==> src/rtl/rfphoenix_mc_wb_buffer_pkg.sv <==
// Shared types for the multi-cycle ALU writeback path.
// The ALU and the writeback buffer take their result latency from MC_ALU_LAT.
package rfphoenix_mc_wb_buffer_pkg;

  localparam int TID_W      = 4;
  localparam int MC_RWID    = 6;
  localparam int MC_ALU_LAT = 8;

  typedef logic [TID_W-1:0] tid_t;
  typedef logic [63:0]      double_value_t;

  // One queued register-file write.
  typedef struct packed {
    tid_t                tid;
    logic [MC_RWID-1:0]  rt;
    double_value_t       res;
  } mcwb_entry_t;

endpackage

==> src/rtl/rfphoenix_sync_fifo.sv <==
// Synchronous-reset FIFO with a registered head, occupancy count and push/pop.
// The head is read from storage registers, so a push into an empty FIFO
// shows up on dout/valid one cycle later. dout is zero while empty.
module rfphoenix_sync_fifo #(
  parameter int WID   = 8,
  parameter int DEPTH = 8
) (
  input  logic                           clk,
  input  logic                           rst,
  input  logic                           push,
  input  logic [WID-1:0]                 din,
  input  logic                           pop,
  output logic [WID-1:0]                 dout,
  output logic                           valid,
  output logic                           full,
  output logic [$clog2(DEPTH+1)-1:0]     count
);

  localparam int AW = $clog2(DEPTH);
  localparam int CW = $clog2(DEPTH+1);
  localparam logic [CW-1:0] DEPTH_C = CW'(DEPTH);

  logic [WID-1:0] mem [DEPTH];
  logic [AW-1:0]  rd_ptr;
  logic [AW-1:0]  wr_ptr;
  logic           do_push;
  logic           do_pop;

  assign valid   = (count != '0);
  assign full    = (count == DEPTH_C);
  assign do_push = push && !full;
  assign do_pop  = pop && valid;
  assign dout    = valid ? mem[rd_ptr] : '0;

  // Storage write; contents need no reset because dout is gated by valid.
  always_ff @(posedge clk) begin
    if (do_push) begin
      mem[wr_ptr] <= din;
    end
  end

  // Pointers wrap naturally (power-of-two depth); full/empty come from count.
  always_ff @(posedge clk) begin
    if (rst) begin
      rd_ptr <= '0;
      wr_ptr <= '0;
      count  <= '0;
    end else begin
      if (do_push) wr_ptr <= wr_ptr + AW'(1);
      if (do_pop)  rd_ptr <= rd_ptr + AW'(1);
      case ({do_push, do_pop})
        2'b10:   count <= count + CW'(1);
        2'b01:   count <= count - CW'(1);
        default: count <= count;
      endcase
    end
  end

  // Upstream credit accounting must make a push into a full FIFO impossible.
  a_no_overflow: assert property (@(posedge clk) disable iff (rst) !(push && full));

endmodule

==> src/rtl/rfphoenix_mc_wb_buffer.sv <==
// Writeback buffer behind the multi-cycle ALU. Each accepted op drops a
// {tid, rt} tag into an LAT-stage shift pipe; when the tag emerges the ALU
// result is captured with it into a FIFO feeding the register-file write port.
// A credit counter covers ops in flight plus queued results, so issue is
// throttled before the FIFO could ever overflow.
//
// Handshakes: a transfer happens in a cycle exactly when valid && ready are
// both high at the rising edge. issue_rdy never depends on issue_v or wb_rdy;
// wb_v and the head fields never depend on wb_rdy and hold stable while
// wb_v && !wb_rdy.
module rfphoenix_mc_wb_buffer
  import rfphoenix_mc_wb_buffer_pkg::*;
#(
  parameter int LAT   = MC_ALU_LAT,
  parameter int DEPTH = 8,
  parameter int RWID  = MC_RWID
) (
  input  logic                          clk,
  input  logic                          rst,
  input  logic                          issue_v,
  input  tid_t                          issue_tid,
  input  logic [RWID-1:0]               issue_rt,
  output logic                          issue_rdy,
  input  double_value_t                 alu_o,
  input  tid_t                          alu_rido,
  output logic                          wb_v,
  input  logic                          wb_rdy,
  output tid_t                          wb_tid,
  output logic [RWID-1:0]               wb_rt,
  output double_value_t                 wb_res,
  output logic [$clog2(DEPTH+1)-1:0]    used,
  output logic                          err_tag
);

  localparam int CW = $clog2(DEPTH+1);
  localparam int TW = $bits(tid_t);
  localparam int EW = TW + RWID + 64;
  localparam logic [CW-1:0] DEPTH_C = CW'(DEPTH);

  logic            accept;
  logic            pop;
  logic [CW-1:0]   used_q;

  logic            pipe_v   [LAT];
  tid_t            pipe_tid [LAT];
  logic [RWID-1:0] pipe_rt  [LAT];

  logic            cap_v;
  tid_t            cap_tid;
  logic [RWID-1:0] cap_rt;

  logic [EW-1:0]   fifo_din;
  logic [EW-1:0]   fifo_dout;
  logic            fifo_full;
  logic [CW-1:0]   fifo_count;

  // Credit is taken from the registered counter only.
  assign issue_rdy = !rst && (used_q < DEPTH_C);
  assign accept    = issue_v && issue_rdy;
  assign pop       = wb_v && wb_rdy;
  assign used      = used_q;

  // Pipe output lines up with the ALU result for the same op.
  assign cap_v    = pipe_v[LAT-1];
  assign cap_tid  = pipe_tid[LAT-1];
  assign cap_rt   = pipe_rt[LAT-1];
  assign fifo_din = {cap_tid, cap_rt, alu_o};

  // Tag pipe: a rejected or absent op enters as a bubble; reset flushes all tags.
  always_ff @(posedge clk) begin
    if (rst) begin
      for (int i = 0; i < LAT; i++) begin
        pipe_v[i]   <= 1'b0;
        pipe_tid[i] <= '0;
        pipe_rt[i]  <= '0;
      end
    end else begin
      pipe_v[0]   <= accept;
      pipe_tid[0] <= issue_tid;
      pipe_rt[0]  <= issue_rt;
      for (int i = 1; i < LAT; i++) begin
        pipe_v[i]   <= pipe_v[i-1];
        pipe_tid[i] <= pipe_tid[i-1];
        pipe_rt[i]  <= pipe_rt[i-1];
      end
    end
  end

  // Credit counter: in-flight plus queued; accept and pop together cancel.
  always_ff @(posedge clk) begin
    if (rst) begin
      used_q <= '0;
    end else begin
      case ({accept, pop})
        2'b10:   used_q <= used_q + CW'(1);
        2'b01:   used_q <= used_q - CW'(1);
        default: used_q <= used_q;
      endcase
    end
  end

  // Sticky tag error: the ALU's delayed tid disagrees with the tracked one.
  always_ff @(posedge clk) begin
    if (rst) begin
      err_tag <= 1'b0;
    end else if (cap_v && (alu_rido != cap_tid)) begin
      err_tag <= 1'b1;
    end
  end

  rfphoenix_sync_fifo #(
    .WID   (EW),
    .DEPTH (DEPTH)
  ) u_fifo (
    .clk   (clk),
    .rst   (rst),
    .push  (cap_v),
    .din   (fifo_din),
    .pop   (pop),
    .dout  (fifo_dout),
    .valid (wb_v),
    .full  (fifo_full),
    .count (fifo_count)
  );

  assign wb_tid = fifo_dout[EW-1 -: TW];
  assign wb_rt  = fifo_dout[64 +: RWID];
  assign wb_res = fifo_dout[63:0];

  // Queued results can never outnumber the credits held for them.
  a_count_le_used: assert property (@(posedge clk) disable iff (rst) fifo_count <= used_q);
  a_no_cap_full:   assert property (@(posedge clk) disable iff (rst) !(cap_v && fifo_full));

endmodule

==> config.mk <==
export PLATFORM = asap7
export DESIGN_NAME = rfphoenix_mc_wb_buffer
export DESIGN_NICKNAME = d
export VERILOG_FILES = /design/src/rtl/rfphoenix_mc_wb_buffer_pkg.sv /design/src/rtl/rfphoenix_sync_fifo.sv /design/src/rtl/rfphoenix_mc_wb_buffer.sv
export SDC_FILE = /design/constraint.sdc
export NUM_CORES = 1
export LEC_CHECK = 0
export ABC_AREA = 1
export BUFFER_PORTS_ARGS = -buffer_cell BUFx4_ASAP7_75t_R
export CORE_AREA = 1 1 34.2 34.4
export CORNER = BC
export CTS_BUF_LIST = BUFx4_ASAP7_75t_R BUFx8_ASAP7_75t_R BUFx16f_ASAP7_75t_R
export DETAILED_ROUTE_END_ITERATION = 6
export DIE_AREA = 0 0 35.2 35.4
export PLACE_DENSITY = 0.6
export SKIP_CTS_REPAIR_TIMING = 1
export SLEW_MARGIN = 40
export SYNTH_ARGS = -nofsm -noshare
export SYNTH_HDL_FRONTEND = slang
export SYNTH_HIERARCHICAL = 1
export SYNTH_MINIMUM_KEEP_SIZE = 0
export SYNTH_SLANG_ARGS = --single-unit
==> constraint.sdc <==
# times in ps, capacitances in fF
create_clock -name clk -period 355 [get_ports clk]
set_input_delay 71 -clock clk [delete_from_list [all_inputs] [get_ports clk]]
set_output_delay 71 -clock clk [all_outputs]
set_load 2 [all_outputs]
; ---- Yosys cells after proc, flatten, opt, wreduce, memory -nomap -nowiden
; Memory sizes are Yosys's and may differ from the RTL's. A register that Yosys moved wholly into a read port is not among the register bits.
; Index checks and enable logic that the tools add are counted.
[totals]
word_cells = 91
in_bits = 82
romBits = 0
n_memories = 4
latch_bits = 0
ff_bits = 15
mem_bits_rw = 680
[mem_list]
columns = name, words, width, rd, rd_ports_with_merged_regs, wr, line_no
row1 = u_fifo.mem, 8, 74, 1, 1, 1, rfphoenix_sync_fifo.sv:23  ; logic [WID-1:0] mem [DEPTH];
row2 = pipe_rt, 8, 6, 8, 0, 8, rfphoenix_mc_wb_buffer.sv:46  ; logic [RWID-1:0] pipe_rt [LAT];
row3 = pipe_tid, 8, 4, 8, 0, 8, rfphoenix_mc_wb_buffer.sv:45  ; tid_t pipe_tid [LAT];
row4 = pipe_v, 8, 1, 8, 0, 8, rfphoenix_mc_wb_buffer.sv:44  ; logic pipe_v [LAT];
[op_classes]
n_reduce_logical = 11
n_addsub = 6
mux = 34
bitwise_logic = 24
div_mod_pow = 0
n_eq_ne = 6
magnitude_cmp = 1
n_mul = 0
shifts = 0
[ops]
columns = operator, count
row1 = 74-bit two-way mux, 1
row2 = 6-bit two-way mux, 8
row3 = 4-bit two-way mux, 8
row4 = 1-bit bitwise OR, 24
row5 = 4-bit case mux with 2 select lines, 2
row6 = 1-bit two-way mux, 13
row7 = "4-bit by 1-bit adder with 4-bit output, second input constant", 2
row8 = "4-bit by 1-bit subtractor with 4-bit output, second input constant", 2
row9 = "3-bit by 1-bit adder with 3-bit output, second input constant", 2
row10 = 1-bit logical AND, 6
row11 = 3-bit two-way mux, 2
row12 = "2-bit by 1-bit equality test with 1-bit output, second input constant", 2
row13 = "2-bit equality test, second input constant", 2
row14 = "4-bit equality test, second input constant", 1
row15 = "4-bit < comparator, second input constant", 1
row16 = 4-bit inequality test, 1
row17 = 2-bit nonzero test, 2
row18 = 4-bit nonzero test, 1
row19 = 1-bit logical NOT, 2

; ---- Longest topological paths before layout
; Gate-level depths: netlist of the first run.
[logic_depth]
word_depth = 5
mapped_depth = 13

; ---- By module
; Netlist of the first run, hierarchy kept.
[modules_own_cells]
columns = mod, cells_each, instances, area_each_um2
row1 = rfphoenix_sync_fifo, 3004, 1, 396.328
row2 = rfphoenix_mc_wb_buffer, 242, 1, 40.124

; ---- Least setup slack after synthesis of the first run
; No wires, ideal clock.
[synth_path]
kind = register -> register
startpoint = register u_fifo.count[2]
endpoint = register u_fifo.count[2]
path_slack_ps = 63.7
stages_incl_launch_ff = 14
period_less_slack_ps = 291.3
setup_ps = 15.3
t_arrival_ps = 276.1
path_buffers = 1
path_cell_list = DFFHQNx1 > NAND2x1 > INVx1 > NAND2x1 > BUFx2 > NAND2x1 > INVx1 > OAI21x1 > NOR2x1 > FAx1 > XOR2x2 > OAI21x1 > OA21x2 > NOR2x1
[synth_via]
elab_chain_len = 5
elab_cells_between_ends = 12
classes_between = 2 x add/sub / 3 x eq/ne / 1 x mux / 6 x reduce/logical
[synth_rtl]
columns = item, line_no
row1 = start: declaration, rfphoenix_sync_fifo.sv:16  ; output logic [$clog2(DEPTH+1)-1:0] count
row2 = start signal: assignment, rfphoenix_sync_fifo.sv:52  ; 2'b10: count <= count + CW'(1);
row3 = start signal: assignment, rfphoenix_sync_fifo.sv:53  ; 2'b01: count <= count - CW'(1);
row4 = start signal: assignment, rfphoenix_sync_fifo.sv:54  ; default: count <= count;
row5 = 4-bit nonzero test (*), rfphoenix_sync_fifo.sv:29  ; assign valid = (count != '0);
row6 = via wb_v, rfphoenix_mc_wb_buffer.sv:26  ; output logic wb_v,
row7 = 1-bit logical AND (*), rfphoenix_mc_wb_buffer.sv:60  ; assign pop = wb_v && wb_rdy;
row8 = via pop, rfphoenix_mc_wb_buffer.sv:41  ; logic pop;
row9 = 1-bit logical AND (*), rfphoenix_sync_fifo.sv:32  ; assign do_pop = pop && valid;
row10 = 2-bit by 1-bit equality test with 1-bit output / 2-bit equality test (equally long branches), rfphoenix_sync_fifo.sv:51  ; case ({do_push, do_pop})
row11 = 4-bit case mux with 2 select lines / 2-bit nonzero test (equally long branches), n/a
; Mark *: on every way through the listed nets, which the timed path passes. The rest lies on a longest branch.
; A chain may end at the register's enable or synchronous reset.

==> reports/results.txt, run 1 <==
outcome: finished with violations
failing checks: negative setup slack
initial DRC count: 396
die width: 35.2 um
largest net degree at the start of global routing: 88
global-route wire length before repair: 13.5 mm
crit path time final: 358 ps
Peak Freq: 2.80 GHz
Critical Path AT: 287 ps
vias in the first global route: 24700
dpl cells: 3533
CTS max path bufs: 3
final wirelength: 9.51 mm
clock transition at the registers of the reported paths: 15 ps
Die Area: 1250 sq um
I/O pin total: 163
cell area after synthesis: 436 sq um
Root Buffer: BUFx8
PwrDens: 11800 nW/um^2
Sw Ratio: 23.0%
WP data required: 284 ps
Layout Cells excl Fill: 3658
Core Footprint: 1100 sq um
Worst VDD drop: 4.85 mV
Syn Inst Count: 3245
pre-CTS WS: 62.9 ps
register share of total power: 55.3%
worst slew pin tran: 247 ps
internal power: 4.34 mW
final setup TNS: -5.53 ps
LEAKAGE: 341 nW
H-tree depth: 2
Gate power share: 6.6%
worst reg2reg endpoint: u_fifo/mem[5][53]
GRT Util Overall: 8.31%
Vias: 27700
switching power: 1.29 mW
Initial Util: 39.6%
ANT nets after route: 0
drt drc: 0
final net count: 3408
Total Power: 5.63 mW
WHS Path Cells: 2
DR pass1 iterations: 4
setup ws final: -2.66 ps
clock latency on the worst-skew pair: 76 ps
input/output buffers: 162
RSZ-0062 raised after global routing: yes
worst-path fanout max: 20
synth warn: 33
CTS sink cnt: 698
Worst setup SP type: register
synth-to-layout area growth: 9.80%
worst hold margin: 9.77 ps
Worst setup EP type: output port
Post-Place Cell Area: 450 sq um
Final setup viols: 4
HPWL after DPL: 5.22 mm
RR Startpoint: u_fifo/count[0]
ant diodes: 0
Hold Startpoint: issue_rt[5]
Max-Cap Viols: 0
DR WL/cell: 2.60 um
vias per cell: 7.58
final core occ: 43.5%
gr ovfl total: 0
Clk pwr share: 38.1%
synthesized area per cell: 0.134 sq um
R2R cell count: 8
fin. max-slew vios: 0
Die H: 35.4 um
Final Hold Viols: 0
Design Area, Final: 479 sq um
CTS tree: done
Hold Path Sink: pipe_rt[0][5]
CTS Buf Count: 38
worst rel slew slack: 22.9%
clk_skew: 7.95 ps
row cnt: 123
Syn Nets: 3329
hold crit path type: in2reg
fin crit share: 101%
Crit Path Class: reg2out
R2R Setup Slk: 36 ps
share of cells above drive strength 1: 30.1%
GP Congestion: 0.526
-- worst max path at each step --
stage                                from         endpoint  slack [ps]  cells past startpoint
after floorplan           u_fifo/count[2]  u_fifo/count[2]          64                     13
after global placement           register       wb_res[62]          65                      7
after detailed placement         register       wb_res[62]          63                      7
after CTS                        register        wb_tid[0]         -23                      7
after global routing             register       wb_res[23]         -17                      9
final                            register       wb_res[23]          -3                      9
-- power groups by stage --
stage          logic, mW  clock network [mW]  registers [mW]
3_5_place_dp       0.375                   0            3.21
3_3_place_gp       0.375                   0            3.21
4_1_cts            0.377                2.17            3.12
5_1_grt            0.392                2.25            3.11
2_1_floorplan      0.289                   0            3.21
6_report           0.374                2.14            3.11
-- layer usage --
| layer | GRT usage (%) | share of wire, % | wire [um] |
|---|---|---|---|
| M7 | 0 | 0 | 0 |
| M6 | 0 | 0 | 0 |
| M5 | 1.34 | 1.9 | 180 |
| M4 | 1.84 | 5.9 | 564 |
| M3 | 16.0 | 46 | 4340 |
| M2 | 21.5 | 47 | 4420 |
-- state kept, by name, indices dropped and copies added, names as in the netlist, named ones only --
name and flops:
u_fifo/mem 592, pipe_rt 48, pipe_tid 32, pipe_v 8
u_fifo/count 4, used 4, u_fifo/rd_ptr 3, u_fifo/wr_ptr 3
err_tag 1
-- layout make-up --
cell class                      instances  area (sq um)
Timing Repair Buffer                  297          39.8
Tap cell                              308          8.98
Timing Repair inverter                  1        0.0875
Inverter                               36          1.91
Fill cell                            5368           622
Clock buffer                           45          13.0
Multi-Input combinational cell       2252           210
Sequential cell                       698           204
Clock inverter                         21          1.60
-- critical path: stages, from the launching register on --
cell and delay [ps]:
DFFHQNx3 56, BUFx6f 21, INVx11 11, BUFx12f 20
AO21x1 20, AO21x1 17, NAND2x1 10, OAI21x1 8
NOR2x1 14, BUFx4 21
-- layout by cell type, fill, tap and decap left out, types with 2 or more instances in the layout --
master / n
INVx5: 3
INVx2: 10
INVx6: 2
NOR2x2: 4
OAI21x1: 83
BUFx12f: 28
BUFx16f: 44
DFFHQNx3: 2
AOI21x1: 8
BUFx10: 4
BUFx3: 44
BUFx6f: 39
OA21x2: 599
DFFHQNx2: 3
NAND3x1: 3
BUFx4: 115
NAND2x2: 11
BUFx4f: 55
DFFHQNx1: 693
AND2x2: 14
AND3x1: 81
NOR2x1: 168
FAx1: 2
BUFx8: 11
XNOR2x2: 5
NAND2x1: 676
INVx4: 2
BUFx24: 2
INVx3: 9
AO21x1: 597
INVx1: 30
(Power assumes the default switching activity.)
==> run 2: changes to the inputs <==
RECOVER_POWER = 25   (was unset)
==> run 2 against run 1 <==
Compared with the run above: the flow still finishes with violations (negative setup slack); die area unchanged; global-route usage unchanged; clock power is essentially flat; maximum frequency is essentially flat; setup slack worse by 0.16 ps; clock skew hardly changed; via count rose by 0.11%; largest power group unchanged; wire length about the same.
==> reports/results.txt, run 2 (synthesis gave the netlist of run 1 again) <==
clock transition at the registers of the reported paths: 15 ps (about the same)
input/output buffers: 162 (unchanged)
Final setup viols: 4 (unchanged)
Crit path buffers/inverters: 4 (unchanged)
synth-to-layout area growth: 9.76% (was 9.80%)
most common cell after layout, fill and taps aside: DFFHQNx1 (unchanged)
Vias: 27800 (was 27700)
PwrDens: 11800 nW/um^2 (about the same)
global-route wire length before repair: 13.5 mm (unchanged)
Crit Path Class: reg2out (unchanged)
Worst setup EP type: output port (unchanged)
Die H: 35.4 um (unchanged)
H-tree depth: 2 (unchanged)
fin crit share: 101% (about the same)
ANT nets after route: 0 (unchanged)
CTS sink cnt: 698 (unchanged)
Peak Freq: 2.79 GHz (was 2.80 GHz)
critical path's most frequent cell: AO21x1 (unchanged)
Max-Cap Viols: 0 (unchanged)
M4 wire length: 569 um (was 564 um)
worst rel slew slack: 21.9% (was 22.9%)
final setup TNS: -6.01 ps (was -5.53 ps)
CTS tree: done (unchanged)
Worst VDD drop: 4.85 mV (about the same)
row cnt: 123 (unchanged)
Root Buffer: BUFx8 (unchanged)
ant diodes: 0 (unchanged)
die width: 35.2 um (unchanged)
gr ovfl total: 0 (unchanged)
Gate power share: 6.6% (about the same)
setup ws final: -2.83 ps (was -2.66 ps)
DR WL/cell: 2.60 um (about the same)
Initial Util: 39.6% (unchanged)
CTS Buf Count: 38 (unchanged)
final wirelength: 9.51 mm (about the same)
largest net degree at the start of global routing: 88 (unchanged)
Worst setup SP type: register (unchanged)
final net count: 3408 (unchanged)
vias per cell: 7.59 (was 7.58)
Die Area: 1250 sq um (unchanged)
CP delay by family, top: buffers and inverters (unchanged)
RSZ-0062 raised after global routing: yes (unchanged)
share of cells above drive strength 1: 30.1% (about the same)
initial DRC count: 402 (was 396)
Sw Ratio: 23.0% (about the same)
max reg flops: 592 (unchanged)
failing checks: negative setup slack (unchanged)
LEAKAGE: 341 nW (about the same)
outcome: finished with violations (unchanged)
worst slew pin tran: 250 ps (was 247 ps)
crit path time final: 358 ps (about the same)
vias in the first global route: 24700 (unchanged)
Core Footprint: 1100 sq um (unchanged)
switching power: 1.29 mW (about the same)
Clk pwr share: 38.1% (about the same)
DR pass1 iterations: 4 (unchanged)
Top Registers: u_fifo/mem (592), pipe_rt (48), pipe_tid (32) (unchanged)
HPWL after DPL: 5.22 mm (unchanged)
I/O pin total: 163 (unchanged)
GRT Util Overall: 8.31% (unchanged)
Top reg by flops: u_fifo/mem (unchanged)
hold crit path type: in2reg (unchanged)
Critical Path, Cell by Cell: BUFx6f -> INVx11 -> BUFx12f -> AO21x1 -> AO21x1 -> NAND2x1 -> OAI21x1 -> NOR2x1 -> BUFx4 (unchanged)
fin. max-slew vios: 0 (unchanged)
GP Congestion: 0.526 (unchanged)
Critical Path AT: 287 ps (about the same)
most frequent cells in the layout: 693 x DFFHQNx1, 677 x NAND2x1, 599 x OA21x2, 597 x AO21x1, 169 x NOR2x1 (was 693 x DFFHQNx1, 676 x NAND2x1, 599 x OA21x2, 597 x AO21x1, 168 x NOR2x1)
drt drc: 0 (unchanged)
worst-path fanout max: 20 (unchanged)
WP data required: 284 ps (about the same)
Final Hold Viols: 0 (unchanged)
internal power: 4.34 mW (about the same)
clk_skew: 7.95 ps (about the same)
crit-path max cell delay: 56 ps (about the same)
CTS max path bufs: 3 (unchanged)
clock latency on the worst-skew pair: 76 ps (about the same)
M3 WL: 4.34 mm (unchanged)
worst hold margin: 10.4 ps (was 9.77 ps)
register share of total power: 55.3% (about the same)
CP max-delay cell: DFFHQNx3 (unchanged)
wire length on M2: 4.42 mm (about the same)
## run 2: changes by cell type in the layout (fill, tap and decap cells not counted)
| cell | previous run | this run |
|---|---|---|
| NOR2x2 | 4 | 3 |
| NOR2x1 | 168 | 169 |
| BUFx2 | 0 | 4 |
| NAND2x1 | 676 | 677 |
| NAND2x2 | 11 | 10 |
| BUFx4 | 115 | 114 |
| BUFx3 | 44 | 41 |
## run 2: final cells by class
cell class              instances  area (sq um)
multi-input cells            2252           210
well taps                     308          8.98
clock buffers                  45          13.0
clock inverters                21          1.60
flip-flops and latches        698           204
repair inverters                1        0.0875
fillers                      5369           622
inverters                      36          1.91
repair buffers                297          39.7
## run 2: power groups by stage
stage | Sequential, mW | Clock [mW] | Combinational [mW]
global route | 3.11 | 2.25 | 0.392
detailed placement | 3.21 | 0 | 0.375
floorplan | 3.21 | 0 | 0.289
finish | 3.11 | 2.14 | 0.373
global placement | 3.21 | 0 | 0.375
CTS | 3.12 | 2.17 | 0.377
## run 2: metal layers
metal	GRT usage (%)	vias to the layer above	part of all wire, %
M5	1.34	0	1.9
M1	-	11000	-
M2	21.5	15600	46
M6	0	0	0
M4	1.84	147	6.0
M7	0	-	0
M3	16.0	1040	46
## run 2: through the flow
step / utilization, % / cells / power, mW / worst slack, ps / instance area, sq um
final: 43.5 / 3658 / 5.63 / -2.83 / 479
after global placement: 40.9 / 3533 / 3.59 / 65.4 / 450
after detailed placement: 40.9 / 3533 / 3.59 / 62.9 / 450
after global routing: 43.5 / 3658 / 5.75 / -17.0 / 479
after floorplan: - / 3245 / 3.50 / 64.0 / 436
after CTS: 42.2 / 3599 / 5.66 / -22.7 / 465
## run 2: path summary, 6_finish.rpt
path	start	end	cells past startpoint	slack, ps
max	register	wb_res[23]	9	-3
min	issue_rt[0]	pipe_rt[0][0]	2	10
max reg2reg	u_fifo/count[0]	u_fifo/mem[5][53]	8	21
min reg2reg	pipe_rt[0][41]	pipe_rt[0][47]	1	29
==> run 3: changes to the inputs <==
CORE_AREA = 1 1 29.1 40.4   (was 1 1 34.2 34.4)
DIE_AREA = 0 0 30.1 41.4   (was 0 0 35.2 35.4)
clock period = 390 ps   (was 355 ps; I/O delays follow)
==> run 3 against run 2 <==
Compared with the run above: the run ends with max-capacitance violations, max-slew violations unresolved; cell count increased by 1.1%; via count decreased by 0.54%; total power decreased by 9.4%; clock-buffer cell count increased by 3; non-clock buffer count decreased by 12; first-iteration DRC count increased by 14%; flip-flop and latch count unchanged; critical path depth decreased by 1; clock power decreased by 9.8%; largest cell class unchanged.
==> reports/results.txt, run 3 (synthesis gave the netlist of run 1 again) <==
outcome: finished with violations (unchanged)
failing checks: max-capacitance violations, max-slew violations (was negative setup slack)
GP Congestion: 0.539 (was 0.526)
drt drc: 0 (unchanged)
Worst setup SP type: register (unchanged)
vias in the first global route: 25300 (was 24700)
DR pass1 iterations: 4 (unchanged)
Worst VDD drop: 3.79 mV (was 4.85 mV)
vias per cell: 7.47 (was 7.59)
Critical Path, Cell by Cell: BUFx3 -> BUFx10 -> AO21x1 -> AO21x1 -> NAND2x1 -> OAI21x1 -> NOR2x1 -> BUFx4 (was BUFx6f -> INVx11 -> BUFx12f -> AO21x1 -> AO21x1 -> NAND2x1 -> OAI21x1 -> NOR2x1 -> BUFx4)
gr ovfl total: 0 (unchanged)
Critical Path AT: 303 ps (was 287 ps)
final wirelength: 9.32 mm (was 9.51 mm)
Die H: 41.4 um (was 35.4 um)
PwrDens: 10800 nW/um^2 (was 11800 nW/um^2)
Top reg by flops: u_fifo/mem (unchanged)
RSZ-0062 raised after global routing: yes (unchanged)
CTS tree: done (unchanged)
CP delay by family, top: buffers and inverters (unchanged)
input/output buffers: 162 (unchanged)
Root Buffer: BUFx8 (unchanged)
worst rel slew slack: -11.2% (was 21.9%)
Post-Place Cell Area: 454 sq um (was 450 sq um)
critical path's most frequent cell: AO21x1 (unchanged)
Peak Freq: 2.63 GHz
crit path time final: 381 ps
fin crit share: 97.7%
Final Hold Viols: 0 (unchanged)
LEAKAGE: 322 nW (was 341 nW)
Core Footprint: 1100 sq um (about the same)
Final setup viols: 0 (was 4)
initial DRC count: 460 (was 402)
Initial Util: 39.8% (was 39.6%)
most frequent cells in the layout: 696 x DFFHQNx1, 685 x NAND2x1, 599 x OA21x2, 597 x AO21x1, 170 x NOR2x1 (was 693 x DFFHQNx1, 677 x NAND2x1, 599 x OA21x2, 597 x AO21x1, 169 x NOR2x1)
global-route wire length before repair: 13.9 mm (was 13.5 mm)
fin. max-slew vios: 85 (was 0)
I/O pin total: 163 (unchanged)
CTS sink cnt: 698 (unchanged)
Top Registers: u_fifo/mem (592), pipe_rt (48), pipe_tid (32) (unchanged)
crit-path max cell delay: 62 ps (was 56 ps)
final net count: 3393 (was 3408)
Crit path buffers/inverters: 3 (was 4)
largest net degree at the start of global routing: 85 (was 88)
M4 wire length: 523 um (was 569 um)
die width: 30.1 um (was 35.2 um)
GRT Util Overall: 8.70% (was 8.31%)
clk_skew: 7.84 ps (was 7.95 ps)
Vias: 27600 (was 27800)
clock latency on the worst-skew pair: 74 ps (was 76 ps)
DR WL/cell: 2.52 um (was 2.60 um)
max reg flops: 592 (unchanged)
worst-path fanout max: 48 (was 20)
row cnt: 145 (was 123)
share of cells above drive strength 1: 29.4% (was 30.1%)
Design Area, Final: 472 sq um (was 479 sq um)
most common cell after layout, fill and taps aside: DFFHQNx1 (unchanged)
HPWL after DPL: 5.57 mm (was 5.22 mm)
WP data required: 312 ps (was 284 ps)
Total Power: 5.10 mW (was 5.63 mW)
worst slew pin tran: 356 ps (was 250 ps)
H-tree depth: 2 (unchanged)
hold crit path type: in2reg (unchanged)
CTS max path bufs: 3 (unchanged)
CTS Buf Count: 36 (was 38)
CP max-delay cell: DFFHQNx3 (unchanged)
synth-to-layout area growth: 8.09% (was 9.76%)
Max-Cap Viols: 1 (was 0)
clock transition at the registers of the reported paths: 21 ps (was 15 ps)
ANT nets after route: 0 (unchanged)
ant diodes: 0 (unchanged)
wire length on M2: 4.18 mm (was 4.42 mm)
M3 WL: 4.42 mm (was 4.34 mm)
Crit Path Class: reg2out (unchanged)
Worst setup EP type: output port (unchanged)
Die Area: 1250 sq um (about the same)
## run 3: changes by cell type in the layout (fill, tap and decap cells not counted), moves of 5 or more
cell	delta
BUFx3	+24
NAND2x2	-8
BUFx12f	-25
INVx3	-5
BUFx16f	-7
NAND2x1	+8
BUFx2	+7
BUFx4	+46
BUFx6f	-6
BUFx4f	-43
## run 3: worst paths after layout
| kind | from | end | depth (start not counted) | slack [ps] |
|---|---|---|---|---|
| worst max-delay path | register | wb_res[22] | 8 | 9 |
| worst min register to register | pipe_tid[0][21] | pipe_tid[0][25] | 1 | 27 |
| worst max register to register | u_fifo/count[0] | u_fifo/mem[3][24] | 6 | 53 |
| worst min-delay path | issue_rt[4] | pipe_rt[0][4] | 2 | 15 |
## run 3: stage by stage
stage          util (%)  setup TNS [ps]  instances  setup slack, ps  hold WS, ps
3_3_place_gp       41.3               0       3607             55.5         32.9
3_5_place_dp       41.3               0       3607             61.6         33.1
2_1_floorplan         -               0       3245             99.0         32.8
6_report           43.0               0       3700             9.11         15.3
4_1_cts            42.7           -1163       3673            -26.5         10.4
5_1_grt            43.0           -3.53       3700            -2.11         9.10
## run 3: routing by layer
layer / vias up / GRT usage, % / share of wire (%)
M1: 11000 / - / -
M2: 15600 / 21.9 / 45
M3: 922 / 17.3 / 47
M4: 127 / 1.67 / 5.6
M5: 0 / 1.48 / 2.1
M6: 0 / 0 / 0
M7: - / 0 / 0
## run 3: cell type report
| cell class | instances | area, sq um |
|---|---|---|
| inverter | 36 | 1.84 |
| multi-input combinational | 2252 | 210 |
| clock buffer | 48 | 12.8 |
| clock inverter | 18 | 2.01 |
| sequential | 698 | 204 |
| tap | 363 | 10.6 |
| fill | 5521 | 626 |
| timing repair buffer | 285 | 31.3 |
## run 3: power breakdown
part	internal, mW	switching, mW	leakage, nW	total (mW)
logic	0.198	0.141	197	0.339
registers	2.78	0.0463	111	2.83
clock network	0.951	0.983	13.9	1.93
total	3.93	1.17	322	5.10
